## src/rtl/hazard_ctrl.sv

```systemverilog
// Pipeline hazard control: forwarding, load-use stall, branch flush,
// and data-memory wait handling with a timeout and event counters.
module hazard_ctrl #(
  parameter int TIMEOUT = 16
) (
  input  logic       clk,
  input  logic       reset,
  input  logic [4:0] rsD,
  input  logic [4:0] rtD,
  input  logic [4:0] rsE,
  input  logic [4:0] rtE,
  input  logic [4:0] writeregE,
  input  logic [4:0] writeregM,
  input  logic [4:0] writeregW,
  input  logic       regwriteE,
  input  logic       regwriteM,
  input  logic       regwriteW,
  input  logic       memtoregE,
  input  logic       pcsrcM,
  input  logic       memreqM,
  input  logic       memreadyM,
  output logic       stallF,
  output logic       stallD,
  output logic       stallE,
  output logic       stallM,
  output logic       flushD,
  output logic       flushE,
  output logic       flushM,
  output logic [1:0] forwardAE,
  output logic [1:0] forwardBE,
  output logic       memerr,
  output logic [15:0] stallcnt,
  output logic [15:0] flushcnt
);

  typedef enum logic {S_RUN, S_WAIT} state_t;

  localparam logic [7:0] WLAST = 8'(TIMEOUT - 1);

  state_t      state_q, state_d;
  logic [7:0]  waitcnt_q, waitcnt_d;
  logic        memerr_q, memerr_d;
  logic [15:0] stallcnt_q, stallcnt_d;
  logic [15:0] flushcnt_q, flushcnt_d;

  logic lwstall;
  logic tmo;
  logic memdone;
  logic memhold;

  // Operand forwarding: newest producer (M) wins over W; r0 never forwards.
  always_comb begin
    forwardAE = 2'b00;
    forwardBE = 2'b00;
    if (rsE != 5'd0 && regwriteM && writeregM == rsE)
      forwardAE = 2'b10;
    else if (rsE != 5'd0 && regwriteW && writeregW == rsE)
      forwardAE = 2'b01;
    if (rtE != 5'd0 && regwriteM && writeregM == rtE)
      forwardBE = 2'b10;
    else if (rtE != 5'd0 && regwriteW && writeregW == rtE)
      forwardBE = 2'b01;
  end

  // Load-use hazard and memory completion / hold conditions.
  always_comb begin
    lwstall = regwriteE && memtoregE && writeregE != 5'd0
              && (writeregE == rsD || writeregE == rtD);
    tmo     = (state_q == S_WAIT) && (waitcnt_q == WLAST);
    memdone = memreadyM || tmo;
    memhold = memreqM && !memdone;
  end

  // Wait FSM state, wait counter, sticky error and event counters.
  always_ff @(posedge clk or posedge reset) begin
    if (reset) begin
      state_q    <= S_RUN;
      waitcnt_q  <= 8'd0;
      memerr_q   <= 1'b0;
      stallcnt_q <= 16'd0;
      flushcnt_q <= 16'd0;
    end else begin
      state_q    <= state_d;
      waitcnt_q  <= waitcnt_d;
      memerr_q   <= memerr_d;
      stallcnt_q <= stallcnt_d;
      flushcnt_q <= flushcnt_d;
    end
  end

  // Next state: enter WAIT on a held access, leave on done or abandon.
  always_comb begin
    state_d   = state_q;
    waitcnt_d = waitcnt_q;
    memerr_d  = memerr_q;
    unique case (state_q)
      S_RUN: begin
        if (memhold) begin
          state_d   = S_WAIT;
          waitcnt_d = 8'd0;
        end
      end
      S_WAIT: begin
        if (memdone || !memreqM) begin
          state_d = S_RUN;
          if (memreqM && tmo && !memreadyM)
            memerr_d = 1'b1;
        end else begin
          waitcnt_d = waitcnt_q + 8'd1;
        end
      end
      default: state_d = S_RUN;
    endcase
  end

  // Stall/flush priority: reset, memory hold, branch, load-use.
  always_comb begin
    stallF = 1'b0;
    stallD = 1'b0;
    stallE = 1'b0;
    stallM = 1'b0;
    flushD = 1'b0;
    flushE = 1'b0;
    flushM = 1'b0;
    if (reset) begin
      flushD = 1'b1;
      flushE = 1'b1;
      flushM = 1'b1;
    end else if (memhold) begin
      stallF = 1'b1;
      stallD = 1'b1;
      stallE = 1'b1;
      stallM = 1'b1;
    end else if (pcsrcM) begin
      flushD = 1'b1;
      flushE = 1'b1;
    end else if (lwstall) begin
      stallF = 1'b1;
      stallD = 1'b1;
      flushE = 1'b1;
    end
  end

  // Saturating stall and flush event counters.
  always_comb begin
    stallcnt_d = stallcnt_q;
    flushcnt_d = flushcnt_q;
    if (stallF && stallcnt_q != 16'hFFFF)
      stallcnt_d = stallcnt_q + 16'd1;
    if (flushE && flushcnt_q != 16'hFFFF)
      flushcnt_d = flushcnt_q + 16'd1;
  end

  assign memerr   = memerr_q;
  assign stallcnt = stallcnt_q;
  assign flushcnt = flushcnt_q;

endmodule
```

## config.mk

```make
export PLATFORM = asap7
export DESIGN_NAME = hazard_ctrl
export DESIGN_NICKNAME = d
export VERILOG_FILES = /design/src/rtl/hazard_ctrl.sv
export SDC_FILE = /design/constraint.sdc
export NUM_CORES = 1
export LEC_CHECK = 0
export BUFFER_PORTS_ARGS = -buffer_cell BUFx2_ASAP7_75t_R
export CORE_MARGIN = 1.5
export CORE_UTILIZATION = 30
export CORNER = TC
export CTS_CLUSTER_DIAMETER = 10
export CTS_CLUSTER_SIZE = 14
export DETAILED_ROUTE_END_ITERATION = 16
export HOLD_SLACK_MARGIN = 6.0
export MAX_ROUTING_LAYER = M5
export PLACE_DENSITY_LB_ADDON = 0.05
export SLEW_MARGIN = 10
export SYNTH_ARGS = -nofsm -noshare
export SYNTH_HDL_FRONTEND = slang
export SYNTH_SLANG_ARGS = --single-unit
```

## constraint.sdc

```tcl
# times in ps, capacitances in fF
create_clock -name clk -period 470 [get_ports clk]
set_input_delay 94 -clock clk [delete_from_list [all_inputs] [get_ports clk]]
set_output_delay 94 -clock clk [all_outputs]
set_load 1 [all_outputs]
```

Word-level counts from Yosys, hierarchy flattened
Cells that the tools add are included.
{"block": "word_totals", "register_bits": 42, "inputBits": 44, "output_inout_bits": 44, "wordCells": 70}
{"block": "op_classes", "addsub": 3, "n_eq_ne": 11, "muxes": 22, "bitwise_logic": 1, "n_reduce_logical": 28}
{"cell": "$add A16 B1 Y16 const B", "n": 2}
{"cell": "$ne A16 B16 Y1 const B", "n": 2}
{"cell": "$eq A5 B5 Y1", "n": 6}
{"cell": "$logic_and A1 B1 Y1", "n": 17}
{"cell": "$mux W1", "n": 16}
{"cell": "$mux W8", "n": 2}
{"cell": "$pmux W8 S2", "n": 1}
{"cell": "$reduce_bool A5 Y1", "n": 3}
{"cell": "$add A8 B1 Y8 const B", "n": 1}
{"cell": "$eq A8 B4 Y1 const B", "n": 1}
{"cell": "$mux W2", "n": 2}
{"cell": "$ne A2 B2 Y1 const B", "n": 2}
{"cell": "$logic_not A1 Y1", "n": 3}
{"cell": "$logic_or A1 B1 Y1", "n": 3}
{"cell": "$reduce_and A3 Y1", "n": 1}
{"cell": "$pmux W1 S2", "n": 1}
{"cell": "$reduce_and A2 Y1", "n": 1}
{"cell": "$not A1 Y1", "n": 1}

Logic depth before layout (Yosys ltp)
Gate-level depths: netlist (run 1).
{"block": "depth", "depth_word": 8, "mapped_depth": 9, "mapped_depth_nobuf": 7}

Worst setup path before layout (run 1)
Ideal clock, no wire load.
{"block": "synth_path", "path_type": "in2out", "from": "in reset", "to": "out stallF", "arrival_ps": 328.1, "required_ps": 376.0, "slack_ps": 47.9, "stages": 4, "path_cell_list": "INVx1 NAND3x1 NAND2x1 BUFx2"}
{"block": "synth_via", "elab_chain_len": 1}
{"element": "from (decl)", "line_no": "7", "text": "input logic reset,"}
{"element": "$mux W1"}
{"element": "to (decl)", "line_no": "22", "text": "output logic stallF,"}
Every way passes these cells.

Worst setup path after layout (run 1)
{"block": "layout_path", "from": "reg waitcnt_q[0]", "to": "out stallF"}
{"block": "layout_via", "elab_chain_len": 7}
{"element": "from (decl)", "line_no": "41", "text": "logic [7:0] waitcnt_q, waitcnt_d;"}
{"element": "from (signal assigned)", "line_no": "84", "text": "waitcnt_q <= waitcnt_d;"}
{"element": "$eq A8 B4 Y1", "line_no": "69", "text": "tmo = (state_q == S_WAIT) && (waitcnt_q == WLAST);"}
{"element": "$logic_and A1 B1 Y1", "line_no": "69"}
{"element": "$logic_or A1 B1 Y1", "line_no": "70", "text": "memdone = memreadyM || tmo;"}
{"element": "$logic_not A1 Y1", "line_no": "71", "text": "memhold = memreqM && !memdone;"}
{"element": "$logic_and A1 B1 Y1", "line_no": "71"}
{"element": "$mux W1", "line_no": "129", "text": "end else if (memhold) begin"}
{"element": "$mux W1", "line_no": "125", "text": "if (reset) begin"}
Every way passes these cells.

==> qor.txt, run 1 <==
Cells after Synth: 270
WP depth: 5
Detailed Route Iter0 Violations: 46
Die area: 210 um2
Setup Skew: 3.57 ps
Root Buffer: BUFx4
Clk pin slew, worst setup/hold paths: 25 ps
Max Cap Violations: 0
Total wire length: 848 um
Total inserted antenna cells: 0
Syn_area_per_cell: 0.147 um2
# fillers: 688
Vias per cell: 5.84
Post-CTS Setup Inserts: 0
CP required: 376 ps
# hold bufs at CTS: 0
Yosys reg bits: 42
Critical Path Most Common Cell: OR4x1
Router iterations before antenna repair: 2
Layout cell share with drive strength beyond 1: 0.401
Power, Total: 351 uW
Register area share after synthesis: 0.402
RSZ-0062 raised after global routing: false
Setup violators final: 0
Highest Clock Rate: 2.23 GHz
Synth-to-layout area growth: 26.6%
DRC viols: 0
Final period util: 0.955
Gr busiest metal: M2
Multi-input gate area: 20.6 um2
Fin cells: 481
Nets: 440
Reg2Reg Depth: 6
Storage cell area: 15.9 um2
Die width: 14.5 um
Outcome: finished clean
Data arrival time of the worst path: 355 ps
Post-Syn Area: 39.6 um2
Hold path cells: 1
CP Launch Type: flop
M3 Wirelength: 353 um
Final count of pins violating max slew: 0
First-pass GRT wire length: 1.34 mm
Fin crit period: 449 ps
Port bufs: 87
Total number of vias: 2807
Placer Congestion: 0.552
Commonest cells in the netlist: INVx1 (50), DFFASRHQNx1 (42), XNOR2x2 (37), AND4x1 (15), OR4x1 (14)
Yosys warnings: 1
GR M3 Demand/Resource: 0.0864
Setup TNS Final: 0 ps
Clock tree buffer depth: 2
H-Tree Depth: 2
Initial core utilization: 0.305
I/O pins: 88
Lkg Pwr: 0.0354 uW
M2 wire length: 376 um
Worst skew pair latency: 58 ps
Synth area leader: DFFASRHQNx1
CP max-delay cell: DFFASRHQNx1
Top cells by area, synth: DFFASRHQNx1 (40%), XNOR2x2 (15%), INVx1 (5.5%)
Largest net degree at the start of global routing: 43
Worst-Margin Slew: 125 ps
Max IR drop VDD: 1.98 mV
Grt M4 use: 0.0229
CP cell instances: OR4x1, OR4x1, NAND3x1, NAND2x1, BUFx2
Buf/Inv on CP: 1
Rel. slew slack: 0.608
Pwr/cell area: 7000 nW/um2
Worst Hold Class: flop to flop
Global route overflow: 0
Synth async-reset ratio: 1.00
Yosys cell types: 30
Core area: 130 um2
Die height: 14.5 um
Top_reg_cell synth: DFFASRHQNx1
M2 Use GR: 0.115
Vias in the first global route: 2757
TritonCTS buffer count: 5
Row count: 42
WL/cell: 1.76 um
CTS Sinks: 42
Largest delay share family, worst path: simple AND/OR/NAND/NOR gates
DR WL M4: 72 um
CP Capture Type: primary output
CTS tree: done
Setup CP Type: flop to primary output
Total track usage: 0.0649
Critical path's largest stage delay: 88 ps
Worst-path fanout max: 7
Yosys top cell area share: 0.402
DP Cell Count: 473
# resized after CTS: 0
Post-detailed-route count of antenna-violating nets: 0
DP HPWL: 676 um
Top-count cell post-synth: INVx1
Final Hold Viols: 0
-- logic make-up (layout without fill, tap and decap cells) --
kind of cell / Yosys count / in the layout / synth area share
and+or+nand+nor: 84 / 84 / 0.209
buffers and inverters: 60 / 146 / 0.0780
AOI/OAI and AO/OA: 31 / 31 / 0.0979
DFF: 42 / 42 / 0.402
xor gates and xnor gates: 52 / 52 / 0.212
other: 1 / 42 / 0.00110
-- routing by layer --
| layer | share of wire | vias to the layer above |
|---|---|---|
| M7 | 0 | - |
| M6 | 0 | 0 |
| M5 | 0.054 | 0 |
| M4 | 0.085 | 40 |
| M3 | 0.42 | 129 |
| M2 | 0.44 | 1532 |
| M1 | - | 1106 |
-- path summary, 6_finish.rpt --
check / start / end / slack (ps)
max: waitcnt_q[0] / stallF / 21
min: memerr / memerr / 56
max reg2reg: waitcnt_q[0] / flushcnt[2] / 88
min reg2reg: memerr / memerr / 56
max in group asynchronous: reset / stallcnt[11] / 347
min in group asynchronous: reset / memerr / 90
-- where the power goes --
group / leakage (uW) / switching, uW / total, uW / internal [uW]
Sequential: 0.00731 / 26.6 / 151 / 124
Combinational: 0.0272 / 65.3 / 141 / 75.3
Clock: 0.000844 / 36.7 / 60.0 / 23.3
-- area by class of cell --
cell class                 instances  area share
timing repair buffer              88       0.128
inverter                          50      0.0439
clock inverter                     2     0.00320
sequential                        42       0.318
tie                               42      0.0366
clock buffer                       6      0.0116
tap                               84      0.0489
multi-input combinational        167       0.410
-- worst register-to-register path: stages, from the launching register on --
cell and delay, ps:
DFFASRHQNx1 88, OR4x1 59, OR4x1 63, AOI221x1 30, OA31x2 57, AND3x1 42, XNOR2x1 25
-- registers in the layout, indices dropped and copies added (netlist names) --
name,cells
state_q,1
flushcnt,16
memerr,1
stallcnt,16
waitcnt_q,8
-- cells in the final DEF (no fill, tap or decap), types with 2 or more instances in the layout --
cell type	instances
OAI21x1	9
OA21x2	3
AOI21x1	8
NAND3x1	2
OR4x1	14
AND5x1	3
NOR2x1	12
OR3x1	10
OR5x1	9
AND3x1	5
AND2x2	5
INVx1	49
XNOR2x1	4
BUFx2	88
BUFx4	5
DFFASRHQNx1	42
OR2x2	2
TIEHIx1	42
AO22x1	4
XOR2x2	11
AND4x1	15
AO21x1	3
NAND2x1	6
XNOR2x2	37
-- per-stage QoR --
step	util	hold WS (ps)	setup WS [ps]	cell area, um2
floorplan	-	53.7	47.9	41.4
global placement	0.381	56.6	88.5	49.4
detailed placement	0.381	56.1	84.8	49.4
CTS	0.386	56.2	16.2	50.1
global route	0.386	57.9	5.84	50.1
finish	0.386	56.3	21.2	50.1
Note: power is estimated with default switching activity, not from simulation.
==> inputs of run 2 (changes only) <==
--- a/config.mk
+++ b/config.mk
@@ -6,6 +6,7 @@
 export NUM_CORES = 1
 export LEC_CHECK = 0
 export BUFFER_PORTS_ARGS = -buffer_cell BUFx2_ASAP7_75t_R
+export CORE_ASPECT_RATIO = 1.75
 export CORE_MARGIN = 1.5
 export CORE_UTILIZATION = 30
 export CORNER = TC
==> run 2 against run 1 <==
Routed wire length up 6.8%. Largest power group unchanged. Design area up 2.0%. Utilization increased by 1.2 points. Critical path depth unchanged. Largest cell class unchanged. Register-to-register slack lost 2 ps. Via count grew 0.36%. Final cell count up 5.4%. Combinational power about the same. First-iteration DRC count rose by 24%.
==> qor.txt, run 2 (same netlist as run 1, synthesis figures left out) <==
Final setup margin: 21.8 ps
Total wire length: 906 um
Lkg Pwr: 0.0358 uW
Data arrival time of the worst path: 354 ps
Clock tree buffer depth: 2
Total inserted antenna cells: 0
Initial core utilization: 0.309
Setup violators final: 0
Reg-to-Reg End: waitcnt_q[4]
Fin crit period: 448 ps
H-Tree Depth: 2
Post-place setup slack: 87.4 ps
CP Launch Type: flop
Clock Power Share: 0.200
Worst skew pair latency: 57 ps
M2 wire length: 294 um
Sw Share: 0.356
Storage cell area: 15.9 um2
Setup CP Type: flop to primary output
CTS Sinks: 42
Final period util: 0.954
Clk pin slew, worst setup/hold paths: 26 ps
TritonCTS buffer count: 5
WL/cell: 1.79 um
M3 Wirelength: 480 um
Core area: 128 um2
Crit. Startpoint: waitcnt_q[0]
Multi-input gate area: 20.6 um2
Router iterations before antenna repair: 2
Vias per cell: 5.56
CP required: 376 ps
Commonest cells after routing, fill and taps aside: BUFx2 (87), INVx1 (49), DFFASRHQNx1 (42), TIEHIx1 (42), XNOR2x2 (37)
Sequential share of power: 0.412
Critical Path End: stallD
First-pass GRT wire length: 1.43 mm
Pwr/cell area: 7150 nW/um2
Power, Total: 366 uW
Setup TNS Final: 0 ps
Outcome: finished clean
Final count of pins violating max slew: 0
Max Cap Violations: 0
Worst-Margin Slew: 131 ps
Logic pwr share: 0.388
Fin util: 0.399
Nets: 440
Vias in the first global route: 2944
Post-detailed-route count of antenna-violating nets: 0
Worst-path fanout max: 7
Rel. slew slack: 0.590
Die width: 11.7 um
Net switching power: 130 uW
Reg2Reg Depth: 7
Final Hold Viols: 0
DRC viols: 0
Max IR drop VDD: 1.70 mV
Layout cell share with drive strength beyond 1: 0.401
DP HPWL: 754 um
Port bufs: 87
Die height: 18.2 um
# fillers: 711
Global route overflow: 0
DR WL M4: 50 um
Largest net degree at the start of global routing: 43
Root Buffer: BUFx4
CP Capture Type: primary output
Setup Skew: 3.38 ps
Post-CTS Setup Inserts: 0
Total track usage: 0.0688
R2R setup slack: 86 ps
Worst R2R Start: waitcnt_q[0]
# resized after CTS: 0
RSZ-0062 raised after global routing: false
CTS tree: done
I/O pins: 88
Total number of vias: 2817
Highest Clock Rate: 2.23 GHz
Row count: 55
Most common cell after layout, fill and taps aside: BUFx2
Internal power: 236 uW
Worst Hold Class: flop to flop
# hold bufs at CTS: 0
Detailed Route Iter0 Violations: 57
WHS: 55.1 ps
Placer Congestion: 0.591
Die area: 213 um2
Synth-to-layout area growth: 29.1%
run 2: changes by cell type in the layout (fill, tap and decap cells not counted), sizes merged:
cell	delta
BUF	+1
INV	-1
run 2: final cells by class:
cell class                 instances  share of cell area
clock buffer                       7              0.0174
timing repair buffer              88               0.126
tie                               42              0.0359
clock inverter                     1             0.00171
inverter                          50              0.0431
tap                              110              0.0627
multi-input combinational        167               0.402
sequential                        42               0.311
run 2: metrics by stage:
stage | cell area (um2) | instances
final | 51.1 | 507
after global routing | 51.1 | 507
after CTS | 51.1 | 507
after detailed placement | 50.2 | 499
after global placement | 50.2 | 499
after floorplan | 41.4 | 311
run 2: worst min path at each step:
| stage | endpoint | start | cells after the start |
|---|---|---|---|
| after global placement | memerr | memerr | 1 |
| after detailed placement | memerr | memerr | 1 |
| final | memerr | memerr | 1 |
| after CTS | memerr | memerr | 1 |
| after floorplan | memerr | memerr | 1 |
| after global routing | memerr | memerr | 1 |
run 2: critical path, cell delays in order (launching register included):
cell	delay [ps]
DFFASRHQNx1	88
OR4x1	59
OR4x1	62
NAND3x1	35
NAND2x1	24
BUFx2	27
run 2: power groups by stage:
stage | registers, uW | clock network, uW | logic [uW]
2_1_floorplan | 150 | 0 | 101
3_3_place_gp | 154 | 0 | 145
3_5_place_dp | 154 | 0 | 145
4_1_cts | 151 | 75.4 | 146
5_1_grt | 153 | 78.8 | 152
6_report | 151 | 73.1 | 142
run 2: routing by layer:
| metal | vias up | share of wire | track usage |
|---|---|---|---|
| M4 | 62 | 0.055 | 0.0171 |
| M5 | 0 | 0.089 | 0.0306 |
| M3 | 119 | 0.53 | 0.117 |
| M1 | 1105 | - | - |
| M7 | - | 0 | - |
| M6 | 0 | 0 | - |
| M2 | 1531 | 0.32 | 0.0910 |
==> inputs of run 3 (changes only) <==
--- a/config.mk
+++ b/config.mk
@@ -5,6 +5,7 @@
 export SDC_FILE = /design/constraint.sdc
 export NUM_CORES = 1
 export LEC_CHECK = 0
+export ABC_AREA = 1
 export BUFFER_PORTS_ARGS = -buffer_cell BUFx2_ASAP7_75t_R
 export CORE_ASPECT_RATIO = 1.75
 export CORE_MARGIN = 1.5
==> run 3 against run 2 <==
Combinational power is 24% lower. Maximum frequency increased by 5.3%. Clock skew rose by 0.99 ps. Design area is 27% higher. Critical path type unchanged. Largest power group is now combinational logic.
==> qor.txt, run 3 <==
Outcome: finished clean
Synth-to-layout area growth: 22.7%
Final period util: 0.906
Synth async-reset ratio: 1.00
Global route overflow: 0
Router iterations before antenna repair: 3
CP Capture Type: primary output
Worst Hold Class: input pin to async pin
Storage cell area: 15.9 um2
Worst-Margin Slew: 116 ps
WHS: 44.4 ps
Clock tree buffer depth: 2
CP Launch Type: flop
Max IR drop VDD: 1.31 mV
Fin crit period: 426 ps
Die height: 20.5 um
CTS tree: done
Multi-input gate area: 32.5 um2
Core area: 173 um2
Commonest cells in the netlist: OAI21x1 (52), INVx1 (51), DFFASRHQNx1 (42), XOR2x2 (37)
Top cells by area, synth: DFFASRHQNx1 (30%), OAI21x1 (11%), XOR2x2 (11%)
Root Buffer: BUFx4
Vias per cell: 5.64
Clk pin slew, worst setup/hold paths: 25 ps
# hold bufs at CTS: 0
Die width: 13.0 um
CP required: 376 ps
Worst-path fanout max: 8
Post-CTS Setup Inserts: 0
First-pass GRT wire length: 1.84 mm
Worst R2R Start: state_q
Highest Clock Rate: 2.35 GHz
Worst skew pair latency: 59 ps
Total wire length: 1.15 mm
Yosys reg bits: 42
Cells after Synth: 377
# fillers: 911
Row count: 64
Total number of vias: 3580
Post-detailed-route count of antenna-violating nets: 0
Port bufs: 87
Area of placed instances: 63.8 um2
Crit. Startpoint: state_q
Lkg Pwr: 0.0481 uW
Sequential share of power: 0.341
DRC viols: 0
I/O pins: 88
Yosys cell types: 36
Setup violators final: 0
Largest delay share family, worst path: buffers and inverters
Critical Path Most Common Cell: AOI21x1
Die area: 268 um2
TritonCTS buffer count: 5
Final instance area: 64.7 um2
Top_reg_cell synth: DFFASRHQNx1
Syn_area_per_cell: 0.140 um2
Buf/Inv on CP: 3
Setup CP Type: flop to primary output
Setup Skew: 4.37 ps
Yosys warnings: 1
H-Tree Depth: 2
Placer Congestion: 0.570
Final count of pins violating max slew: 0
Post-Syn Area: 52.8 um2
Commonest cells after routing, fill and taps aside: BUFx2 (88), OAI21x1 (52), INVx1 (50), DFFASRHQNx1 (42), TIEHIx1 (42)
Layout cell share with drive strength beyond 1: 0.387
Detailed Route Iter0 Violations: 43
WL/cell: 1.81 um
Net switching power: 106 uW
Total inserted antenna cells: 0
Initial core utilization: 0.306
Pwr/cell area: 4280 nW/um2
Synth area leader: DFFASRHQNx1
Rel. slew slack: 0.636
R2R setup slack: 128 ps
Largest net degree at the start of global routing: 36
Logic pwr share: 0.392
CP cell instances: INVx3, NAND2x2, NOR2x2, AOI21x1, INVx1, AOI21x1, BUFx2
Setup TNS Final: 0 ps
CP max-delay cell: DFFASRHQNx1
# resized after CTS: 0
Most common cell after layout, fill and taps aside: BUFx2
Data arrival time of the worst path: 332 ps
Max Cap Violations: 0
Yosys top cell area share: 0.302
Nets: 550
Sw Share: 0.385
Final Hold Viols: 0
RSZ-0062 raised after global routing: false
Vias in the first global route: 3663
Total track usage: 0.0706
Top-count cell post-synth: OAI21x1
Critical path's largest stage delay: 80 ps
Internal power: 170 uW
Clock Power Share: 0.267
CTS Sinks: 42
DP HPWL: 947 um
Register area share after synthesis: 0.302
run 3: changes by cell type after synthesis, moves of 13 or more:
| cell | before | now |
|---|---|---|
| OAI21x1 | 9 | 52 |
| XOR2x2 | 11 | 37 |
| NAND2x1 | 6 | 30 |
| XNOR2x2 | 37 | 16 |
| NAND3x1 | 2 | 21 |
| NOR2x1 | 12 | 30 |
| AND4x1 | 15 | 2 |
| OR4x1 | 14 | 1 |
run 3: cell families after synthesis:
group | count (synthesis) | share of synthesized area
flip-flops | 42 | 0.302
AND/OR/NAND/NOR | 128 | 0.280
other | 1 | 0.000829
buffers and inverters | 71 | 0.0820
AO/OA/AOI/OAI | 82 | 0.174
XOR/XNOR | 53 | 0.161
run 3: per-stage QoR:
stage	worst slack [ps]	std cells	total power [uW]	utilization
floorplan	72.8	418	178	-
finish	44.2	635	277	0.375
global route	25.2	635	290	0.375
global placement	93.7	627	206	0.369
CTS	37.3	635	282	0.375
detailed placement	92.0	627	207	0.369
run 3: path summary, 6_finish.rpt:
kind                       cells after the start            to
hold / removal                                 2  flushcnt[14]
min in group clk                               1  flushcnt[15]
max in group asynchronous                      3   stallcnt[2]
setup / recovery                               7        stallD
setup reg to reg                               9   flushcnt[5]
hold reg to reg                                1  flushcnt[15]
run 3: metal layers:
metal / share of wire / up-vias / global-route usage / routed length (um)
M6: 0 / 0 / - / 0
M5: 0.050 / 0 / 0.0231 / 58
M4: 0.073 / 37 / 0.0167 / 84
M1: - / 1411 / - / -
M3: 0.54 / 153 / 0.121 / 626
M2: 0.33 / 1979 / 0.101 / 379
M7: 0 / - / - / 0
run 3: worst register-to-register path: stages (launching register included):
cell and delay, ps:
DFFASRHQNx1 80, INVx3 22, NAND2x2 17, NOR2x2 16, AOI21x1 35, INVx1 42, AOI21x1 46, BUFx6f 38
OAI21x1 19, OAI21x1 10
run 3: cell type report:
type                    instances  area share
multi-input cells             263       0.502
flip-flops and latches         42       0.246
repair buffers                 94       0.109
well taps                     128      0.0577
inverters                      58      0.0421
tie cells                      42      0.0284
clock buffers                   8      0.0149
run 3: power groups by stage:
| stage | Sequential [uW] | Clock (uW) | Combinational, uW |
|---|---|---|---|
| 2_1_floorplan | 95.2 | 0 | 82.7 |
| 3_3_place_gp | 96.7 | 0 | 110 |
| 3_5_place_dp | 97.0 | 0 | 110 |
| 4_1_cts | 94.6 | 76.8 | 110 |
| 5_1_grt | 95.4 | 79.6 | 115 |
| 6_report | 94.4 | 74.0 | 108 |
